Note: the PDK is modified. The flow below ran on IHP SG13G2 with a modified .lib file, in which the cells' delays, pin capacitances and power were randomly rescaled. The results are therefore not those of the original IHP SG13G2. The other PDK files (.lef, .gds, wire RC) are unchanged.

==> src/rtl/step_motor_pkg.sv <==
// Shared definitions for the stepper sequencer: mode encodings, coil phase table
// and the phase-index stepping rule.
package step_motor_pkg;

  typedef enum logic [1:0] {
    MODE_WAVE = 2'b00,
    MODE_FULL = 2'b01,
    MODE_HALF = 2'b10,
    MODE_RSVD = 2'b11
  } mode_e;

  // Entry i is the {BY,BX,AY,AX} pattern for phase index i.
  localparam logic [7:0][3:0] PHASE_TBL = {
    4'b1001, 4'b1000, 4'b1010, 4'b0010,
    4'b0110, 4'b0100, 4'b0101, 4'b0001
  };

  // Wave keeps to even (single-coil) indices, full to odd (two-coil) indices;
  // an off-grid start takes a single step to rejoin the grid.
  function automatic logic [2:0] next_idx(input logic [2:0] p, input logic dir,
                                          input mode_e mode);
    logic [2:0] stp;
    case (mode)
      MODE_WAVE: stp = p[0] ? 3'd1 : 3'd2;
      MODE_FULL: stp = p[0] ? 3'd2 : 3'd1;
      default:   stp = 3'd1;
    endcase
    return dir ? p + stp : p - stp;
  endfunction

endpackage

==> src/rtl/step_motor_channel.sv <==
// One stepper channel: command latch, step-rate counter, phase index, coil drive
// and sticky fault handling.
module step_motor_channel
  import step_motor_pkg::*;
#(
  parameter int STEP_W = 16,
  parameter int DIV_W  = 16
) (
  input  logic              clk,
  input  logic              reset_n,
  input  logic              en,
  input  logic              cmd_valid,
  output logic              cmd_ready,
  input  logic              cmd_dir,
  input  logic [1:0]        cmd_mode,
  input  logic [STEP_W-1:0] cmd_steps,
  input  logic [DIV_W-1:0]  cmd_period,
  input  logic              fault_n,
  input  logic              fault_clr,
  output logic [3:0]        coil,
  output logic              bridge_en,
  output logic              busy,
  output logic              done,
  output logic              fault,
  output logic [STEP_W-1:0] steps_left
);

  logic [1:0]       fsync;
  logic [2:0]       idx, idx_nxt;
  logic [DIV_W-1:0] cnt, period_q;
  logic             dir_q;
  mode_e            mode_q;
  logic             flt_act, accept, step_now;

  assign flt_act   = ~fsync[1];
  assign cmd_ready = en & ~busy & ~fault;
  assign accept    = cmd_valid & cmd_ready;
  assign step_now  = busy & (cnt == period_q);
  assign idx_nxt   = next_idx(idx, dir_q, mode_q);

  // Resets to the inactive level so reset release never reports a fault.
  always_ff @(posedge clk or negedge reset_n) begin
    if (!reset_n) fsync <= 2'b11;
    else          fsync <= {fsync[0], fault_n};
  end

  always_ff @(posedge clk or negedge reset_n) begin
    if (!reset_n) begin
      coil       <= '0;
      bridge_en  <= 1'b0;
      busy       <= 1'b0;
      done       <= 1'b0;
      fault      <= 1'b0;
      steps_left <= '0;
      idx        <= '0;
      cnt        <= '0;
      period_q   <= '0;
      dir_q      <= 1'b0;
      mode_q     <= MODE_WAVE;
    end else begin
      done <= 1'b0;
      if (flt_act) begin
        // Fault outranks any step due this cycle; steps_left keeps the remainder.
        fault     <= 1'b1;
        coil      <= '0;
        bridge_en <= 1'b0;
        busy      <= 1'b0;
      end else begin
        if (fault_clr) fault <= 1'b0;
        if (!en || fault) begin
          coil      <= '0;
          bridge_en <= 1'b0;
          busy      <= 1'b0;
        end else begin
          bridge_en <= 1'b1;
          if (accept) begin
            dir_q      <= cmd_dir;
            mode_q     <= mode_e'(cmd_mode);
            period_q   <= cmd_period;
            steps_left <= cmd_steps;
            cnt        <= '0;
            busy       <= (cmd_steps != '0);
            done       <= (cmd_steps == '0);
            coil       <= PHASE_TBL[idx];
          end else if (step_now) begin
            cnt        <= '0;
            idx        <= idx_nxt;
            coil       <= PHASE_TBL[idx_nxt];
            steps_left <= steps_left - STEP_W'(1);
            if (steps_left == STEP_W'(1)) begin
              busy <= 1'b0;
              done <= 1'b1;
            end
          end else begin
            // Idle or between steps: hold torque on the current phase.
            coil <= PHASE_TBL[idx];
            if (busy) cnt <= cnt + DIV_W'(1);
          end
        end
      end
    end
  end

endmodule

==> src/rtl/step_motor_sequencer.sv <==
// Multi-channel stepper phase sequencer; one independent channel per motor port.
module step_motor_sequencer
  import step_motor_pkg::*;
#(
  parameter int CHANNELS = 4,
  parameter int STEP_W   = 16,
  parameter int DIV_W    = 16
) (
  input  logic                             clk,
  input  logic                             reset_n,
  input  logic [CHANNELS-1:0]              en,
  input  logic [CHANNELS-1:0]              cmd_valid,
  output logic [CHANNELS-1:0]              cmd_ready,
  input  logic [CHANNELS-1:0]              cmd_dir,
  input  logic [CHANNELS-1:0][1:0]         cmd_mode,
  input  logic [CHANNELS-1:0][STEP_W-1:0]  cmd_steps,
  input  logic [CHANNELS-1:0][DIV_W-1:0]   cmd_period,
  input  logic [CHANNELS-1:0]              fault_n,
  input  logic [CHANNELS-1:0]              fault_clr,
  output logic [CHANNELS-1:0][3:0]         coil,
  output logic [CHANNELS-1:0]              bridge_en,
  output logic [CHANNELS-1:0]              busy,
  output logic [CHANNELS-1:0]              done,
  output logic [CHANNELS-1:0]              fault,
  output logic [CHANNELS-1:0][STEP_W-1:0]  steps_left
);

  for (genvar gi = 0; gi < CHANNELS; gi++) begin : g_ch
    step_motor_channel #(.STEP_W(STEP_W), .DIV_W(DIV_W)) u_ch (
      .clk        (clk),
      .reset_n    (reset_n),
      .en         (en[gi]),
      .cmd_valid  (cmd_valid[gi]),
      .cmd_ready  (cmd_ready[gi]),
      .cmd_dir    (cmd_dir[gi]),
      .cmd_mode   (cmd_mode[gi]),
      .cmd_steps  (cmd_steps[gi]),
      .cmd_period (cmd_period[gi]),
      .fault_n    (fault_n[gi]),
      .fault_clr  (fault_clr[gi]),
      .coil       (coil[gi]),
      .bridge_en  (bridge_en[gi]),
      .busy       (busy[gi]),
      .done       (done[gi]),
      .fault      (fault[gi]),
      .steps_left (steps_left[gi])
    );
  end

endmodule

==> config.mk <==
export PLATFORM = ihp-sg13g2
export DESIGN_NAME = step_motor_sequencer
export DESIGN_NICKNAME = d
export VERILOG_FILES = /design/src/rtl/step_motor_pkg.sv /design/src/rtl/step_motor_channel.sv /design/src/rtl/step_motor_sequencer.sv
export SDC_FILE = /design/constraint.sdc
export NUM_CORES = 1
export LEC_CHECK = 0
export BUFFER_PORTS_ARGS = -buffer_cell sg13g2_buf_4
export CORE_UTILIZATION = 57
export CTS_CLUSTER_SIZE = 7
export DETAILED_ROUTE_END_ITERATION = 12
export LIB_FILES = /design/modified/sg13g2_stdcell_typ_1p20V_25C.lib
export PLACE_DENSITY = 0.88
export RECOVER_POWER = 50
export SETUP_SLACK_MARGIN = 0.02
export SYNTH_ARGS = -nofsm -noshare
export SYNTH_HDL_FRONTEND = slang
export SYNTH_SLANG_ARGS = --single-unit
==> constraint.sdc <==
create_clock -name clk -period 2 [get_ports clk]
set_input_delay 0.1 -clock clk [delete_from_list [all_inputs] [get_ports clk]]
set_output_delay 0.1 -clock clk [all_outputs]
set_load 0.005 [all_outputs]
==> ihp-sg13g2_excerpts/config.mk <==
# From ihp-sg13g2/config.mk (excerpt)
# The design's config.mk overrides what is set with ?=.
export DONT_USE_CELLS += \
sg13g2_lgcp_1 \
sg13g2_sighold \
sg13g2_slgcp_1 \
sg13g2_dfrbp_2
export CORE_MARGIN ?= 17.5
export PLACE_DENSITY ?= 0.65
export MIN_ROUTING_LAYER    ?= Metal2
export MAX_ROUTING_LAYER    ?= Metal5
==> ihp-sg13g2_excerpts/tech.lef <==
# From ihp-sg13g2/lef/sg13g2_tech.lef (excerpt)
LAYER Metal2
  TYPE ROUTING ;
  DIRECTION VERTICAL ;
  PITCH 0.48 ;
  WIDTH 0.20 ;
END Metal2
LAYER Metal3
  TYPE ROUTING ;
  DIRECTION HORIZONTAL ;
  PITCH 0.42 ;
  WIDTH 0.20 ;
END Metal3
LAYER Metal4
  TYPE ROUTING ;
  DIRECTION VERTICAL ;
  PITCH 0.48 ;
  WIDTH 0.20 ;
END Metal4
LAYER Metal5
  TYPE ROUTING ;
  DIRECTION HORIZONTAL ;
  PITCH 0.42 ;
  WIDTH 0.20 ;
END Metal5
# From ihp-sg13g2/lef/sg13g2_stdcell.lef (excerpt)
SITE CoreSite
  CLASS CORE ;
  SIZE 0.48 BY 3.78 ;
END CoreSite
==> ihp-sg13g2_excerpts/setRC.tcl <==
# From ihp-sg13g2/setRC.tcl (excerpt)
# Resistance in kohm and capacitance in pF, per um of wire. Final timing uses extracted values instead.
set_layer_rc -layer Metal2 -resistance 2.53519E-03 -capacitance 1.69121E-04
set_layer_rc -layer Metal3 -resistance 1.54329E-03 -capacitance 1.82832E-04
set_layer_rc -layer Metal4 -resistance 6.31424E-04 -capacitance 1.66454E-04
set_layer_rc -layer Metal5 -resistance 6.84051E-04 -capacitance 8.57431E-05
set_wire_rc -signal -resistance 2.07259E-03 -capacitance 1.73072E-04
set_wire_rc -clock -resistance 2.48603E-03 -capacitance 1.44812E-04
==> ihp-sg13g2_excerpts/modified/cells.lib <==
/* modified .lib: these are not the original PDK's values */
/* An excerpt, not the whole library; the values are the modified ones that the flow read. Cells:
   for some kinds of gate, the type with the most instances after synthesis of the first run. It
   also covers part of the worst setup path after synthesis of the first run. Some of that path's
   arcs have their delay table, with only the index points near the path's slews and loads. The
   other tables are samples, cut to their first index points. Other cells, attributes and tables are
   omitted. */
/* /design/modified/sg13g2_stdcell_typ_1p20V_25C.lib (modified) */
library (sg13g2_stdcell_typ_1p20V_25C) {
  delay_model : table_lookup;
  capacitive_load_unit (1,pf);
  leakage_power_unit : "1pW";
  time_unit : "1ns";
  voltage_unit : "1V";
  nom_voltage : 1.2;
  power_lut_template (POWER_7x7ds1) {
    variable_1 : input_transition_time;
    variable_2 : total_output_net_capacitance;
  }
  lu_table_template (TIMING_DELAY_7x7ds1) {
    variable_1 : input_net_transition;
    variable_2 : total_output_net_capacitance;
  }
  power_lut_template (passive_POWER_7x1ds1) {
    variable_1 : input_transition_time;
  }
  cell (sg13g2_a21oi_1) {
    area : 9.072;
    cell_leakage_power : 119.056;
    pin (Y) {
      direction : "output";
      function : "!((A1*A2)+B1)";
      timing () {
        related_pin : "A1";
        timing_sense : negative_unate;
        timing_type : combinational;
        cell_rise (TIMING_DELAY_7x7ds1) {
          index_1 ("0.0186, 0.0966, 0.174");
          index_2 ("0.001, 0.0234");
          values ( \
            "0.0511321, 0.194786", \
            "0.0791861, 0.230167", \
            "0.0945429, 0.259913" \
          );
        }
      }
    }
    pin (A1) {
      direction : "input";
      capacitance : 0.00310434;
    }
    pin (A2) {
      direction : "input";
      capacitance : 0.00314097;
    }
    pin (B1) {
      direction : "input";
      capacitance : 0.00296464;
    }
  }
  cell (sg13g2_and2_1) {
    area : 9.072;
    cell_leakage_power : 210.543;
    pin (X) {
      direction : "output";
      function : "(A*B)";
      timing () {
        related_pin : "A";
        timing_sense : positive_unate;
        timing_type : combinational;
        cell_rise (TIMING_DELAY_7x7ds1) {
          index_1 ("0.0186, 0.0966");
          index_2 ("0.001, 0.0234, 0.039");
          values ( \
            "0.0609937, 0.124275, 0.164482", \
            "0.0906082, 0.154785, 0.194922" \
          );
        }
      }
    }
    pin (A) {
      direction : "input";
      capacitance : 0.00287309;
    }
    pin (B) {
      direction : "input";
      capacitance : 0.00286582;
    }
  }
  cell (sg13g2_buf_1) {
    area : 7.2576;
    cell_leakage_power : 138.999;
    pin (X) {
      direction : "output";
      function : "A";
    }
    pin (A) {
      direction : "input";
      capacitance : 0.0028066;
    }
  }
  cell (sg13g2_buf_2) {
    area : 9.072;
    pin (X) {
      direction : "output";
      function : "A";
      timing () {
        related_pin : "A";
        timing_sense : positive_unate;
        timing_type : combinational;
        cell_rise (TIMING_DELAY_7x7ds1) {
          index_1 ("0.0186, 0.0966, 0.174");
          index_2 ("0.001, 0.0468, 0.078");
          values ( \
            "0.0549469, 0.123678, 0.166568", \
            "0.0916382, 0.161429, 0.204271", \
            "0.115378, 0.18662, 0.229529" \
          );
        }
      }
    }
    pin (A) {
      direction : "input";
      capacitance : 0.00324788;
    }
  }
  cell (sg13g2_dfrbpq_1) {
    area : 48.9888;
    cell_leakage_power : 668.776;
    pin (Q) {
      direction : "output";
      function : "IQ";
      timing () {
        related_pin : "CLK";
        timing_sense : non_unate;
        timing_type : rising_edge;
        cell_fall (TIMING_DELAY_7x7ds1) {
          index_1 ("0.0186, 0.0966");
          index_2 ("0.001, 0.0234");
          values ( \
            "0.131142, 0.17775", \
            "0.16311, 0.209825" \
          );
        }
      }
    }
    pin (CLK) {
      direction : "input";
      capacitance : 0.0026312;
      internal_power () {
        rise_power (passive_POWER_7x1ds1) {
          index_1 ("0.0186, 0.0966, 0.174");
          values ( \
            "0.0102735, 0.00991427, 0.00993882" \
          );
        }
      }
    }
    pin (D) {
      direction : "input";
      capacitance : 0.00134864;
    }
    pin (RESET_B) {
      direction : "input";
      capacitance : 0.00483233;
    }
    ff (IQ,IQN) {
      clear : "RESET_B'";
      clocked_on : "CLK";
      next_state : "D";
    }
  }
  cell (sg13g2_inv_1) {
    area : 5.4432;
    cell_leakage_power : 62.3732;
    pin (Y) {
      direction : "output";
      function : "!(A)";
      timing () {
        related_pin : "A";
        timing_sense : negative_unate;
        timing_type : combinational;
        cell_rise (TIMING_DELAY_7x7ds1) {
          index_1 ("0.0186, 0.0966");
          index_2 ("0.001, 0.0234, 0.039");
          values ( \
            "0.0261172, 0.107819, 0.162734", \
            "0.0505884, 0.161771, 0.218874" \
          );
        }
      }
    }
    pin (A) {
      direction : "input";
      capacitance : 0.00318287;
    }
  }
  cell (sg13g2_mux2_1) {
    area : 18.144;
    cell_leakage_power : 288.217;
    pin (X) {
      direction : "output";
      function : "(!S*A0)+(S*A1)";
      timing () {
        related_pin : "A0";
        timing_sense : positive_unate;
        timing_type : combinational;
        cell_rise (TIMING_DELAY_7x7ds1) {
          index_1 ("0.0186, 0.0966, 0.174");
          index_2 ("0.001, 0.0234");
          values ( \
            "0.0730967, 0.138437", \
            "0.105955, 0.171603", \
            "0.128315, 0.194789" \
          );
        }
      }
      internal_power () {
        related_pin : "S";
        rise_power (POWER_7x7ds1) {
          index_1 ("0.0186, 0.0966");
          index_2 ("0.001, 0.0234");
          values ( \
            "0.00753372, 0.00784962", \
            "0.00745791, 0.00775779" \
          );
        }
      }
    }
    pin (A0) {
      direction : "input";
      capacitance : 0.00328105;
    }
    pin (A1) {
      direction : "input";
      capacitance : 0.00340384;
    }
    pin (S) {
      direction : "input";
      capacitance : 0.00595937;
    }
  }
  cell (sg13g2_nand2_1) {
    area : 7.2576;
    cell_leakage_power : 95.8698;
    pin (Y) {
      direction : "output";
      function : "!(A*B)";
    }
    pin (A) {
      direction : "input";
      capacitance : 0.00314566;
    }
    pin (B) {
      direction : "input";
      capacitance : 0.00324615;
    }
  }
  cell (sg13g2_nand2b_2) {
    area : 14.5152;
    pin (Y) {
      direction : "output";
      function : "!(!A_N*B)";
      timing () {
        related_pin : "A_N";
        timing_sense : positive_unate;
        timing_type : combinational;
        cell_fall (TIMING_DELAY_7x7ds1) {
          index_1 ("0.0186, 0.0966");
          index_2 ("0.001, 0.0468");
          values ( \
            "0.135584, 0.303055", \
            "0.197043, 0.364876" \
          );
        }
      }
    }
    pin (A_N) {
      direction : "input";
      capacitance : 0.00239765;
    }
    pin (B) {
      direction : "input";
      capacitance : 0.00612107;
    }
  }
  cell (sg13g2_nor2_1) {
    area : 7.2576;
    cell_leakage_power : 107.801;
    pin (Y) {
      direction : "output";
      function : "!(A+B)";
      timing () {
        related_pin : "A";
        timing_sense : negative_unate;
        timing_type : combinational;
        cell_fall (TIMING_DELAY_7x7ds1) {
          index_1 ("0.0186, 0.0966");
          index_2 ("0.001, 0.0234");
          values ( \
            "0.0223808, 0.068227", \
            "0.0457787, 0.10969" \
          );
        }
      }
      internal_power () {
        related_pin : "B";
        rise_power (POWER_7x7ds1) {
          index_1 ("0.0186, 0.0966, 0.174");
          index_2 ("0.001, 0.0234, 0.039");
          values ( \
            "0.00197527, 0.00234472, 0.00234694", \
            "0.0019015, 0.00212074, 0.00215215", \
            "0.00203776, 0.00210118, 0.00211801" \
          );
        }
      }
    }
    pin (A) {
      direction : "input";
      capacitance : 0.00264539;
    }
    pin (B) {
      direction : "input";
      capacitance : 0.00253958;
    }
  }
  cell (sg13g2_o21ai_1) {
    area : 9.072;
    cell_leakage_power : 202.624;
    pin (Y) {
      direction : "output";
      function : "!((A1+A2)*B1)";
      timing () {
        related_pin : "A2";
        timing_sense : negative_unate;
        timing_type : combinational;
        cell_rise (TIMING_DELAY_7x7ds1) {
          index_1 ("0.0186, 0.0966, 0.174");
          index_2 ("0.001, 0.0234");
          values ( \
            "0.0766138, 0.283437", \
            "0.115146, 0.33011", \
            "0.14219, 0.375701" \
          );
        }
      }
    }
    pin (A1) {
      direction : "input";
      capacitance : 0.00414701;
    }
    pin (A2) {
      direction : "input";
      capacitance : 0.00410894;
    }
    pin (B1) {
      direction : "input";
      capacitance : 0.00394784;
    }
  }
  cell (sg13g2_or2_1) {
    area : 9.072;
    cell_leakage_power : 179.236;
    pin (X) {
      direction : "output";
      function : "(A+B)";
      timing () {
        related_pin : "B";
        timing_sense : positive_unate;
        timing_type : combinational;
        cell_fall (TIMING_DELAY_7x7ds1) {
          index_1 ("0.0186, 0.0966");
          index_2 ("0.001, 0.0234, 0.039");
          values ( \
            "0.116982, 0.205081, 0.253845", \
            "0.160449, 0.249725, 0.298931" \
          );
        }
      }
    }
    pin (A) {
      direction : "input";
      capacitance : 0.00212313;
    }
    pin (B) {
      direction : "input";
      capacitance : 0.00197552;
    }
  }
  cell (sg13g2_xor2_1) {
    area : 14.5152;
    cell_leakage_power : 153.398;
    pin (X) {
      direction : "output";
      function : "(A^B)";
      timing () {
        related_pin : "A";
        timing_sense : non_unate;
        timing_type : combinational;
        cell_rise (TIMING_DELAY_7x7ds1) {
          index_1 ("0.0186, 0.0966");
          index_2 ("0.001, 0.0234, 0.039");
          values ( \
            "0.0651861, 0.21164, 0.311947", \
            "0.096947, 0.248381, 0.349014" \
          );
        }
      }
    }
    pin (A) {
      direction : "input";
      capacitance : 0.00660706;
    }
    pin (B) {
      direction : "input";
      capacitance : 0.00590595;
    }
  }
}
Results with the modified .lib:
### Yosys cells after proc, flatten, opt, wreduce, memory -nomap -nowiden

Memories as Yosys holds them, arrays and structs flattened.
Cells that the tools add are included.

| storage, ports and cells | value |
|---|---|
| ROM bits | 256 |
| bits in registers | 256 |
| input port bits | 158 |
| output and inout port bits | 100 |
| logic and storage cells | 300 |
| memories | 8 |

| operators by class | value |
|---|---|
| bitwise gates (word level) | 32 |
| reductions and logical operators | 48 |
| add/subtract/negate cells | 16 |
| equal/unequal tests | 24 |
| $lt $le $gt $ge | 8 |
| muxes and demuxes | 116 |

Memory list:

| name | depth | bits a word | read ports | clocked after Yosys merged registers in | wr ports | line | source |
|---|---|---|---|---|---|---|---|
| (name not given) | 8 | 4 | 1 | 0 | 0 | step_motor_channel.sv:84 | `coil <= PHASE_TBL[idx];` |
| (name not given) | 8 | 4 | 1 | 0 | 0 | step_motor_channel.sv:88 | `coil <= PHASE_TBL[idx_nxt];` |
| (name not given) | 8 | 4 | 1 | 0 | 0 | step_motor_channel.sv:88 |  |
| (name not given) | 8 | 4 | 1 | 0 | 0 | step_motor_channel.sv:84 |  |
| (name not given) | 8 | 4 | 1 | 0 | 0 | step_motor_channel.sv:88 |  |
| (name not given) | 8 | 4 | 1 | 0 | 0 | step_motor_channel.sv:84 |  |
| +2 memories | - | - | - | - | - | - |  |

Operators by type and width:

| kind | count |
|---|---|
| 2-to-1 mux 16 bit | 20 |
| 2-to-1 mux 4 bit | 24 |
| adder 16 x 1 -> 16 bit, second input constant | 4 |
| equality test 16 x 1 -> 1 bit, second input constant | 4 |
| equality test 16 bit | 4 |
| logical NOT 16 bit | 4 |
| nonzero test 16 bit | 4 |
| subtractor 16 x 1 -> 16 bit, second input constant | 4 |
| 2-to-1 mux 1 bit | 56 |
| AND reduction 3 bit | 12 |
| less-than comparator 3 x 4 -> 1 bit, second input constant | 8 |
| != test 4 bit, second input constant | 8 |
| case mux 3 bit (2 select lines) | 4 |
| bitwise AND 1 bit | 16 |
| 2-to-1 mux 2 bit | 8 |
| inverter 1 bit | 16 |
| AND reduction 4 bit | 4 |
| adder 3 bit | 4 |
| 2-to-1 mux 3 bit | 4 |
| nonzero test 3 bit | 4 |
| subtractor 3 bit | 4 |
| equality test 2 x 1 -> 1 bit, second input constant | 4 |
| logical NOT 2 bit | 4 |
| != test 2 bit, second input constant | 4 |
| 4 further kinds | 16 |

### Longest topological paths before layout

Gate-level depths: netlist of the first run.

| depth | value |
|---|---|
| word-level depth | 10 |
| mapped depth | 11 |
| gate-level depth less buffers | 7 |

### Cells and area by module

A second synthesis of the first run with hierarchy kept.

| unflattened totals | value |
|---|---|
| cells, all modules | 1499 |
| area total of the unflattened synthesis | 25253.8 um^2 |

Modules (own cells, without submodules):

| module | seq. area each (um^2) | area an instance (um^2) | times used | cells an instance |
|---|---|---|---|---|
| step_motor_channel at g_ch[3].u_ch | 3135.3 | 6482.6 | 1 | 392 |
| step_motor_channel at g_ch[0].u_ch | 3135.3 | 6292.2 | 1 | 372 |
| step_motor_channel at g_ch[2].u_ch | 3135.3 | 6246.7 | 1 | 366 |
| step_motor_channel at g_ch[1].u_ch | 3135.3 | 6232.3 | 1 | 369 |

### Least setup slack after synthesis of the first run

OpenSTA, ideal clock, no wires.

| timing | value |
|---|---|
| kind | register to register |
| from | register g_ch[1].u_ch.fault |
| to | register g_ch[1].u_ch.cnt[10] |
| required time | 1899 ps |
| period minus slack after synthesis | 1559 ps |
| cell stages (with the launch flop) | 11 |
| path slack | 441 ps |
| arrival | 1458 ps |
| cell sequence | dfrbpq_1 nand2b_2 or2_1 buf_2 or4_1 buf_1 o21ai_1 buf_2 buf_4 buf_2 nor2_1 |

| between the ends | value |
|---|---|
| cells in the longest elaborated chain, start to end | 5 |
| elaborated cells on any way between the ends | 8 |
| those cells by class | 1 x mux; 4 x bitwise; 3 x reduce/logical |

RTL lines:

| element | line | source |
|---|---|---|
| from (decl) | step_motor_channel.sv:24 | `output logic fault,` |
| from (signal assigned) | step_motor_channel.sv:53 | `fault <= 1'b0;` |
| from (signal assigned) | step_motor_channel.sv:64 | `fault <= 1'b1;` |
| from (signal assigned) | step_motor_channel.sv:69 | `if (fault_clr) fault <= 1'b0;` |
| inverter 1 bit | step_motor_channel.sv:36 | `assign cmd_ready = en & ~busy & ~fault;` |
| bitwise AND 1 bit | step_motor_channel.sv:36 |  |
| bitwise AND 1 bit | step_motor_channel.sv:37 | `assign accept = cmd_valid & cmd_ready;` |
| nonzero test 3 bit (no source line) | - |  |
| AND reduction 3 bit (no source line) | - |  |
| to (signal assigned) | step_motor_channel.sv:97 | `if (busy) cnt <= cnt + DIV_W'(1);` |
| to (decl) | step_motor_channel.sv:30 | `logic [DIV_W-1:0] cnt, period_q;` |

Parallel ways exist; a longest one is shown, timed or not.
A chain may end at the register's enable or synchronous reset.

### Worst setup path after layout of the first run

| timing | value |
|---|---|
| from | register g_ch[0].u_ch.cnt[8] |
| to | register g_ch[0].u_ch.idx[2] |

| between the ends | value |
|---|---|
| cells in the longest elaborated chain, start to end | 3 |

RTL lines:

| element | line | source |
|---|---|---|
| from (decl) | step_motor_channel.sv:30 |  |
| from (signal assigned) | step_motor_channel.sv:97 |  |
| equality test 16 bit | step_motor_channel.sv:38 | `assign step_now = busy & (cnt == period_q);` |
| bitwise AND 1 bit | step_motor_channel.sv:38 |  |
| AND reduction 4 bit (no source line) | - |  |
| to (signal assigned) | step_motor_channel.sv:87 | `idx <= idx_nxt;` |
| to (decl) | step_motor_channel.sv:29 | `logic [2:0] idx, idx_nxt;` |

No other way between the ends.

### Cells and area after synthesis of the first run, for the excerpt's cell types

Cells by type:

| cell | count | total area (um^2) |
|---|---|---|
| dfrbpq_1 | 256 | 12541.1 |
| nor2_1 | 173 | 1255.6 |
| nand2_1 | 110 | 798.3 |
| buf_1 | 101 | 733.0 |
| mux2_1 | 89 | 1614.8 |
| o21ai_1 | 78 | 707.6 |
| xor2_1 | 67 | 972.5 |
| inv_1 | 60 | 326.6 |
| a21oi_1 | 59 | 535.2 |
| and2_1 | 41 | 372.0 |
| or2_1 | 21 | 190.5 |
| buf_2 | 20 | 181.4 |
| nand2b_2 | 1 | 14.5 |
| other types (23) | 494 | 5828.2 |
| total | 1570 | 26071.5 |

### Cell delays on the worst setup path before layout of the first run

OpenSTA, ideal clock, no wires.

| start of the path | value |
|---|---|
| kind | register to register |
| clock arrival at the launching flip-flop | 0.0000 ns |

Arc by arc:

| cell | pins | edge in and out | input slew (ns) | load capacitance (pF) | arc delay (ns) | arrival at the output (ns) |
|---|---|---|---|---|---|---|
| dfrbpq_1 | CLK to Q | rise to fall | 0.0000 | 0.0079 | 0.1380 | 0.1380 |
| nand2b_2 | A_N to Y | fall to fall | 0.0292 | 0.0142 | 0.1921 | 0.3300 |
| or2_1 | B to X | fall to fall | 0.0918 | 0.0032 | 0.1665 | 0.4966 |
| buf_2 | A to X | fall to fall | 0.0407 | 0.0246 | 0.1012 | 0.5978 |
| or4_1 | A to X | fall to fall | 0.0494 | 0.0028 | 0.2768 | 0.8746 |
| buf_1 | A to X | fall to fall | 0.0589 | 0.0107 | 0.0920 | 0.9666 |
| o21ai_1 | A2 to Y | fall to rise | 0.0427 | 0.0033 | 0.1100 | 1.0766 |
| buf_2 | A to X | rise to rise | 0.0953 | 0.0224 | 0.1236 | 1.2002 |
| buf_4 | A to X | rise to rise | 0.0575 | 0.0314 | 0.1143 | 1.3145 |
| buf_2 | A to X | rise to rise | 0.0482 | 0.0262 | 0.1069 | 1.4214 |
| nor2_1 | A to Y | rise to fall | 0.0634 | 0.0014 | 0.0367 | 1.4582 |

| at the end point | value |
|---|---|
| arrival | 1.4582 ns |
| required time | 1.8994 ns |
| path slack | 0.4412 ns |

Results with the modified .lib:
==> metrics, run 1 <==
dpl cells between 1.5k and 2k; top post-synthesis cells by area dfrbpq_1 48%, mux2_1 6.2%, nor2_1 4.8%; Post-Syn Area 26100 um2; die width 249 um; Setup crit end kind flop; Vias 13.8k; WL final between 60 and 70 mm; first-pass GRT wire length between 90 and 100 mm; min cycle time layout 1.92 ns; core box area 45200 um2; area of the multi-input gates between 10000 and 15000 um2; Mapped Nets 1728; worst endpoint data arrival time about 2.1 ns; Post-Layout Cell Count 2017; ant diodes 0; # clock sinks between 200 and 300; Wirelength per Cell ~31 um; FMAX 521 MHz; ys flop type dfrbpq_1; Tapcells 0; Clock Pin Slew Worst Setup and Hold Paths 0.02 ns; antenna viol nets, final 0; Clock Skews between 0.008 and 0.009 ns; Area Overhead vs Synth 29.5%; Die ar. around 62000 um2; endpoints failing setup 0; status complete, no violations; most frequent cells in the layout 256 x dfrbpq_1, 213 x buf_4, 173 x nor2_1; DIE HEIGHT 249 um; RSZ-0062 raised after global routing yes; Post-DP HPWL 42.9 mm; Pwr Density 405 nW/um2; crit start category flop; Starting Density between 50% and 60%; Max Slew Vio Count 0; initial antenna violation count 0; htree depth 3; max cap viols 0; synth unique cells 36; CTS tree built; Final Util 74.7%; CP max FO 8; Nets 2173; vias in the first global route 13.3k; DRT Metal2 WL 33.2 mm; Worst EP required between 2 and 2.5 ns; Rows 56; DRT iter0 DRCs around 1.4k; Yosys reg bits approximately 260; Synth top area share between 40% and 50%; Syn. warnings 1; PortBufs approximately 260; post-synthesis instance total ~1.6k; drc violations 0; gr usage total roughly an eighth; Max IR drop VDD 5800 uV; Yosys top cell by area dfrbpq_1; final hold vios 0; commonest non-fill, non-tap cell in the layout dfrbpq_1; worst rel slew slack 84.5%; Worst R2R Setup Slack 0.08 ns; post-synthesis sequential area ratio 48.1%; Clock Latency Late Sink 0.32 ns; Metal4 WL between 4 and 5 mm; fill cell count approximately 1.6k; CTS root buffer buf_8; syn_area_per_cell approximately 17 um2; routability congestion estimate 0.551; routed vias/inst 6.85; Hold Slack 0.0374 ns; share of layout cells above drive strength 1 14.5%; Metal3 wire len 24.6 mm; crit path kind reg2reg; share of the clock period used by the worst path 95.9%; post-route setup TNS 0 ns; P_leak 1.25 uW; DRT Pass-1 Iters 5; Longest Clk Path Bufs 3; Least-Margin Pin Slew 0.390 ns; pins over their fanout limit 0; hold crit path type in2reg; Reg area between 10000 and 15000 um2; Ports around 260; GR Overflow Total 0; pin count of the biggest net entering global routing 9; CTS Buf Count 46
## final timing paths
| kind | from | depth (start not counted) | endpoint |
|---|---|---|---|
| hold / removal | fault_clr[3] | 3 | g_ch[3].u_ch.fault |
| setup reg to reg | g_ch[0].u_ch.cnt[8] | 8 | g_ch[0].u_ch.idx[2] |
| max in group asynchronous | reset_n | 4 | g_ch[2].u_ch.period_q[9] |
| min in group asynchronous | reset_n | 2 | g_ch[3].u_ch.period_q[8] |
| hold reg to reg | g_ch[2].u_ch.fsync[0] | 0 | g_ch[2].u_ch.fsync[1] |
| setup / recovery | g_ch[0].u_ch.cnt[8] | 8 | g_ch[0].u_ch.idx[2] |
## registers in the layout, summed over array words and instances, names as in the netlist
register and count:
g_ch.u_ch.cnt 64, g_ch.u_ch.busy 4, g_ch.u_ch.bridge_en 4, g_ch.u_ch.fsync 8, g_ch.u_ch.dir_q 4, g_ch.u_ch.mode_q 8, g_ch.u_ch.done 4, g_ch.u_ch.steps_left 64
g_ch.u_ch.coil 16, g_ch.u_ch.fault 4, g_ch.u_ch.period_q 64, g_ch.u_ch.idx 12
## per-layer routing
metal | track usage, % | up-vias | part of all wire [%]
Metal4 | 0.575 | 21 | 6.5
Metal3 | 18.0 | 732 | 40
Metal5 | 0 | - | 0.24
Metal1 | - | 6576 | -
Metal2 | 34.6 | 6489 | 54
## cells in the mapped netlist, types with 23 or more instances
master	number
a21oi_1	59
a221oi_1	23
a22oi_1	39
and2_1	41
buf_1	101
dfrbpq_1	256
inv_1	60
mux2_1	89
nand2_1	110
nand2b_1	35
nand3_1	59
nand4_1	45
nor2_1	173
nor2b_1	34
nor3_1	44
nor4_1	52
o21ai_1	78
xnor2_1	56
xor2_1	67
## critical path: stages, from the launching register on
cell,delay [ns]
dfrbpq_1,0.20
xor2_1,0.15
nor4_2,0.18
nand4_1,0.30
buf_1,0.15
nor2_1,0.31
buf_1,0.20
nand2_1,0.17
xnor2_1,0.15
## cell families (layout without fill, tap and decap cells)
group / after synthesis / in the layout / synth area share (%)
multiplexers: 95 / 95 / 7.07
buffers and inverters: 185 / 632 / 4.94
XOR/XNOR: 123 / 123 / 6.85
AND/OR/NAND/NOR: 692 / 692 / 24.4
flip-flops: 256 / 256 / 48.1
AO/OA/AOI/OAI: 219 / 219 / 8.64
## per-stage QoR
step                worst slack [ns]  instance area, um2  power [uW]
floorplan                      0.441               26100        8610
global placement               0.230               30000        9300
detailed placement             0.130               30000        9390
CTS                            0.107               33700       13600
global route                 0.00961               33800       14100
finish                        0.0820               33800       13700
## power breakdown
group / internal [uW] / total [uW] / switching (uW)
sequential: 7200 / 7720 / 519
clock: 2420 / 4130 / 1710
combinational: 919 / 1840 / 919
## area by class of cell
class / count / share of cell area, %
Clock inverter: 1 / 0.0215
Multi-Input combinational cell: 1129 / 36.3
Clock buffer: 49 / 6.00
Timing Repair Buffer: 520 / 19.5
Inverter: 62 / 1.02
Sequential cell: 256 / 37.1
## timing repair
item                       4_1_cts  5_1_grt
hold buffers                   100        1
resized for setup                0        5
setup buffers                    0        5
setup endpoints to repair        0       29
hold endpoints to repair       100        1
(Power assumes the default switching activity.)
==> run 2, diff against run 1 <==
Settings changed: BUFFER_PORTS_ARGS -buffer_cell sg13g2_buf_4 to unset, CORE_UTILIZATION 57 to 63, DONT_BUFFER_PORTS set to 1, GPL_TIMING_DRIVEN set to 0.
Results with the modified .lib:
==> run 2 against run 1 <==
The run now ends with hold timing unresolved. Non-clock buffer count shrank 167. Cell area decreased by 7.6%. Final cell count down 8.3%. Global-route usage up 2.5 points. First-iteration DRC count rose by 70%. Total power decreased by 0.40%. Clock power grew 2%. Count of clock-buffer cells in the layout is the same. Sequential share of layout area grew 3.0 points. Flip-flop and latch count unchanged. Worst hold slack worse by 0.11 ns. Critical path type unchanged. Highest routed layer unchanged.
==> metrics, run 2 (synthesis gave the netlist of run 1 again) <==
Nets ~2.0k; Largest regs g_ch.u_ch.cnt (64), g_ch.u_ch.period_q (64), g_ch.u_ch.steps_left (64); Ports 258; Wirelength per Cell 38.6 um; Finished Cell Area 31200 um2; routed vias/inst 7.95; Post-DP HPWL 39.9 mm; crit start category flop; CP max-delay cell nand2_1; share of layout cells above drive strength 1 6.76%; worst rel slew slack approximately three quarters; Longest Clk Path Bufs 3; Post-Layout Cell Count 1850; final hold vios 50; die width 238 um; PortBufs 0; CP max FO 8; RSZ-0062 raised after global routing yes; ant diodes 0; worst endpoint data arrival time 2.20 ns; hold crit path type in2async; status finished with violations; Die ar. 56900 um2; pin count of the biggest net entering global routing ~230; Tapcells 0; core box area 40700 um2; htree depth 3; Clock Pin Slew Worst Setup and Hold Paths 0.02 ns; Rows 53; antenna viol nets, final 0; CTS tree built; endpoints failing setup 0; drc violations 0; GR Overflow Total 0; Net Sw Frac 24.0%; share of the clock period used by the worst path 98.9%; FMAX 506 MHz; CTS Buf Count between 40 and 50; Pwr Density 437 nW/um2; CTS root buffer buf_8; Max Slew Vio Count 0; Clock power frac 31.0%; gr usage total between 15 and 20%; WL final 71.5 mm; Seq pwr share between 50% and 60%; Clock Skews 0.0138 ns; Hold Slack -0.0742 ns; WP buf/inv 4; NetSw 3270 uW; CP max stage delay 0.38 ns; overall power after layout 13600 uW; first-pass GRT wire length just over 100 mm; DIE HEIGHT 238 um; commonest non-fill, non-tap cell in the layout dfrbpq_1; most frequent cells in the layout 255 x dfrbpq_1, 172 x nor2_1, 161 x buf_1; routability congestion estimate 0.579; Vias 14.7k; DRT iter0 DRCs 2351; Clock Latency Late Sink about 0.33 ns; most frequent CP cell buf_1; vias in the first global route 13.5k; Max IR drop VDD between 7000 and 8000 uV; # clock sinks 256; DRT Pass-1 Iters 5; Area Overhead vs Synth 19.7%; crit path kind reg2reg; Worst EP required 2.22 ns; Final WS setup 0.0218 ns; Starting Density approximately 64%; family with the most delay on the worst path buffers and inverters; DP Area 26500 um2; post-route setup TNS 0 ns; P_leak about 1.1 uW; internal power 10400 uW; failing checks hold timing; Least-Margin Pin Slew 0.629 ns; dpl cells 1628; pre-CTS WS -0.265 ns; crit-path cells nor2b_1 -> buf_1 -> nand2_1 -> nor2_1 -> buf_1 -> buf_1 -> buf_1 -> mux2_1; min cycle time layout 1.98 ns; max cap viols 0; initial antenna violation count 0; pins over their fanout limit 0; Setup crit end kind flop; Gate power share 12.4%
## run 2: cell types whose count changed in the layout (fill, tap and decap cells not counted), moves of 7 or more
cell,previous run,this run
buf_1,154,161
dlygate4sd2_1,42,0
buf_2,8,38
dlygate4sd3_1,101,144
buf_4,213,10
## run 2: stage by stage
stage / hold WS (ns) / utilization (%)
2_1_floorplan: 0.150 / -
3_3_place_gp: 0.152 / 64.1
3_5_place_dp: 0.155 / 65.1
4_1_cts: 0.00613 / 76.1
5_1_grt: 0.0220 / 76.7
6_report: -0.0742 / 76.7
## run 2: power groups by stage
stage / combinational (uW) / clock, uW / sequential (uW)
6_report: 1690 / 4220 / 7720
5_1_grt: 1810 / 4390 / 7770
4_1_cts: 1500 / 4120 / 7670
3_5_place_dp: 1320 / 0 / 7700
3_3_place_gp: 1210 / 0 / 7680
2_1_floorplan: 1060 / 0 / 7550
## run 2: worst paths after layout
check,start,slack [ns],to,cells after the start
min reg2reg,g_ch[0].u_ch.fsync[0],0.17,g_ch[0].u_ch.fsync[1],0
max reg2reg,g_ch[2].u_ch.fault,0.02,g_ch[2].u_ch.period_q[13],8
max in group asynchronous,reset_n,1.12,g_ch[0].u_ch.idx[0],3
min,reset_n,-0.07,g_ch[0].u_ch.steps_left[15],0
min in group clk,cmd_steps[39],0.05,g_ch[2].u_ch.steps_left[7],3
max,g_ch[2].u_ch.fault,0.02,g_ch[2].u_ch.period_q[13],8
## run 2: what timing repair did
item,in CTS,in global routing
pin swaps,3,27
endpoints found under the setup margin,45,101
resized for setup,6,33
setup buffers,10,15
endpoints found under the hold margin,155,0
hold buffers,144,0
## run 2: area by class of cell
class | instances | area (um2)
Sequential cell | 256 | 12500
Multi-Input combinational cell | 1129 | 12300
Fill cell | 1321 | 9470
Timing Repair Buffer | 231 | 3060
Clock buffer | 49 | 2030
Buffer | 122 | 949
Inverter | 62 | 347
Clock inverter | 1 | 7.26
## run 2: routing by layer
layer	GRT usage (%)	wire (um)	vias up	part of all wire [%]
Metal4	2.89	11200	70	16
Metal1	-	-	6216	-
Metal5	0	311	-	0.43
Metal2	40.3	32600	6918	46
Metal3	20.6	27400	1512	38
## run 2: worst register-to-register path, stage by stage (launching register included)
cell,delay [ns]
dfrbpq_1,0.16
nor2b_1,0.05
buf_1,0.12
nand2_1,0.38
nor2_1,0.14
buf_1,0.25
buf_1,0.22
buf_1,0.32
mux2_1,0.23
==> run 3, diff against run 2 <==
Settings changed: ABC_AREA set to 1, CTS_CLUSTER_SIZE 7 to 4.
Results with the modified .lib:
==> run 3 against run 2 <==
The flow finishes with violations (hold timing, capacitance limit, fanout limit, setup timing). First-iteration DRC count fell by 12%. Sequential power rose by 3.4%. Cell area rose by 6.4%. Non-clock buffer count fell by 56. Fmax fell by 2.4%. Count of clock-buffer cells in the layout rose by 32. Routed wire length rose by 4.5%. Core utilization rose by 4.3 points. Synthesized cell count rose by 15%. Critical path type unchanged. Largest power group unchanged.
==> metrics, run 3 <==
status finished with violations; Largest regs g_ch.u_ch.cnt (64), g_ch.u_ch.period_q (64), g_ch.u_ch.steps_left (64); Vias 15.6k; share of the clock period used by the worst path 101%; WL final 74.7 mm; ys flop type dfrbpq_1; post-synthesis sequential area ratio 47.4%; Pwr Density 516 nW/um2; routed vias/inst 7.42; most frequent cells in the layout 385 x nor2_1, 259 x inv_1, 255 x dfrbpq_1; Yosys top cell by area dfrbpq_1; Nets 2260; dpl cells 1846; Mapped Nets 1965; Tapcells 0; failing checks hold timing, capacitance limit, fanout limit, setup timing; RSZ-0062 raised after global routing yes; vias in the first global route approximately 14k; Least-Margin Pin Slew about 1.7 ns; top post-synthesis cells by area dfrbpq_1 47%, nor2_1 11%, a21oi_1 7.0%; Clock power frac 39.7%; GR Overflow Total 0; synth unique cells 35; min cycle time layout approximately 2.0 ns; CTS root buffer buf_8; Post-synth top cells 387 x nor2_1, 262 x inv_1, 256 x dfrbpq_1; Setup crit end kind flop; Max Slew Vio Count 0; commonest non-fill, non-tap cell in the layout nor2_1; top-count cell post-synth nor2_1; initial antenna violation count 0; CP max-delay cell dfrbpq_1; crit start category flop; hold crit path type in2async; FMAX 494 MHz; PortBufs 0; Clock Pin Slew Worst Setup and Hold Paths 0.02 ns; crit path kind reg2reg; Net Sw Frac 26.2%; Area Overhead vs Synth 25.5%; crit-path cells nor3_1 -> nand2_1 -> buf_2 -> buf_1 -> inv_2 -> buf_4 -> nor2_2 -> nor2_1 -> buf_2 -> inv_4 -> buf_4 -> buf_2 -> nor3_1 -> a21oi_1 -> inv_1; DP Area about 27000 um2; Synth top area share 47.4%; worst endpoint data arrival time 2.33 ns; CP max stage delay 0.19 ns; final hold vios 191; internal power between 10000 and 15000 uW; first-pass GRT wire length between 100 and 150 mm; pins over their fanout limit 2; NetSw 4480 uW; routability congestion estimate just under 0.6; CP max FO 8; Worst EP required around 2.3 ns; pre-CTS WS -0.133 ns; post-synthesis instance total 1807; Syn. warnings 1; DRT iter0 DRCs 2062; gr usage total 16.1%; share of layout cells above drive strength 1 about an eighth; Rows between 50 and 60; Clock Latency Late Sink about 0.42 ns; drc violations 0; Ports 258; Starting Density between 60% and 70%; Yosys reg bits 256; Die ar. 57600 um2; endpoints failing setup 2; max cap viols 1; P_leak 1.02 uW; DRT Pass-1 Iters 5; Post-DP HPWL around 40 mm; antenna viol nets, final 0; Hold Slack -0.150 ns; Finished Cell Area 33200 um2; Seq pwr share 46.6%; Clock Skews 0.0128 ns; CTS Buf Count between 80 and 90; Final WS setup -0.0262 ns; CTS tree built; htree depth 4; Post-Syn Area 26500 um2; most frequent CP cell buf_2; Longest Clk Path Bufs 3; Final Util 81.1%; DIE HEIGHT 240 um; pin count of the biggest net entering global routing 257; Gate power share 13.7%; Wirelength per Cell 35.6 um; # clock sinks 256; Post-Layout Cell Count 2100; core box area 41000 um2; die width 240 um; syn_area_per_cell ~15 um2; ant diodes 0; Max IR drop VDD 7610 uV; worst rel slew slack 32.8%
==> run 3: changes by cell type after synthesis, sizes merged, moves of 36 or more <==
cell	change
nor2	+246
inv	+242
a21oi	+148
nor3	+127
nand2	-83
o21ai	-73
nand3	-51
buf	-38
and2	-36
==> run 3: cell type report <==
cell class	count	area (um2)
Buffer	84	793
Clock buffer	81	3650
Fill cell	1195	7750
Inverter	304	1770
Multi-Input combinational cell	1162	11400
Sequential cell	256	12500
Timing Repair Buffer	213	3050
==> run 3: metrics by stage <==
| stage | setup TNS [ns] | power [uW] |
|---|---|---|
| 2_1_floorplan | 0 | 9210 |
| 3_3_place_gp | 0 | 9580 |
| 3_5_place_dp | -1.10 | 9720 |
| 4_1_cts | 0 | 16600 |
| 5_1_grt | -1.00 | 17600 |
| 6_report | -0.0308 | 17100 |
==> run 3: power by group through the flow <==
stage	clock [uW]	sequential, uW	combinational [uW]
after global routing	7020	8040	2520
after floorplan	0	7720	1480
after CTS	6680	7890	2030
final	6810	7980	2340
after detailed placement	0	7900	1820
after global placement	0	7870	1700
==> run 3: path summary, 6_finish.rpt <==
path | start | endpoint | slack (ns) | cells past startpoint
max in group asynchronous | reset_n | g_ch[3].u_ch.steps_left[14] | 0.24 | 2
setup reg to reg | g_ch[0].u_ch.fault | g_ch[0].u_ch.steps_left[10] | -0.03 | 15
hold reg to reg | g_ch[0].u_ch.fsync[0] | g_ch[0].u_ch.fsync[1] | 0.16 | 0
setup / recovery | g_ch[0].u_ch.fault | g_ch[0].u_ch.steps_left[10] | -0.03 | 15
hold / removal | reset_n | g_ch[2].u_ch.steps_left[15] | -0.15 | 0
min in group clk | cmd_valid[3] | g_ch[3].u_ch.cnt[3] | 0.07 | 4
==> run 3: logic make-up (layout without fill, tap and decap cells) <==
group / count (synthesis) / after routing / share of synthesized area (%)
buffers and inverters: 389 / 682 / 9.69
multiplexers: 66 / 66 / 4.53
AND/OR/NAND/NOR: 788 / 788 / 26.2
XOR/XNOR: 62 / 62 / 3.40
flip-flops: 256 / 256 / 47.4
AO/OA/AOI/OAI: 246 / 246 / 8.81
==> run 3: what timing repair did <==
item	4_1_cts	5_1_grt
cloned	0	0
resized for setup	2	27
hold buffers	160	2
pin swaps	2	10
hold endpoints to repair	257	64
setup buffers	2	9
setup endpoints to repair	19	105
==> run 3: metal layers <==
layer,vias to the layer above,wire [um],global-route usage (%)
Metal5,-,438,0
Metal3,1589,27700,21.1
Metal4,79,11700,3.85
Metal1,6665,-,-
Metal2,7250,34900,42.2
==> run 3: worst max-delay path, delay by kind of cell, from the launching register on <==
family	cells	cell delay, ns
AO/OA/AOI/OAI	1	0.09
buffers and inverters	9	1.10
flip-flops	1	0.19
AND/OR/NAND/NOR	5	0.55
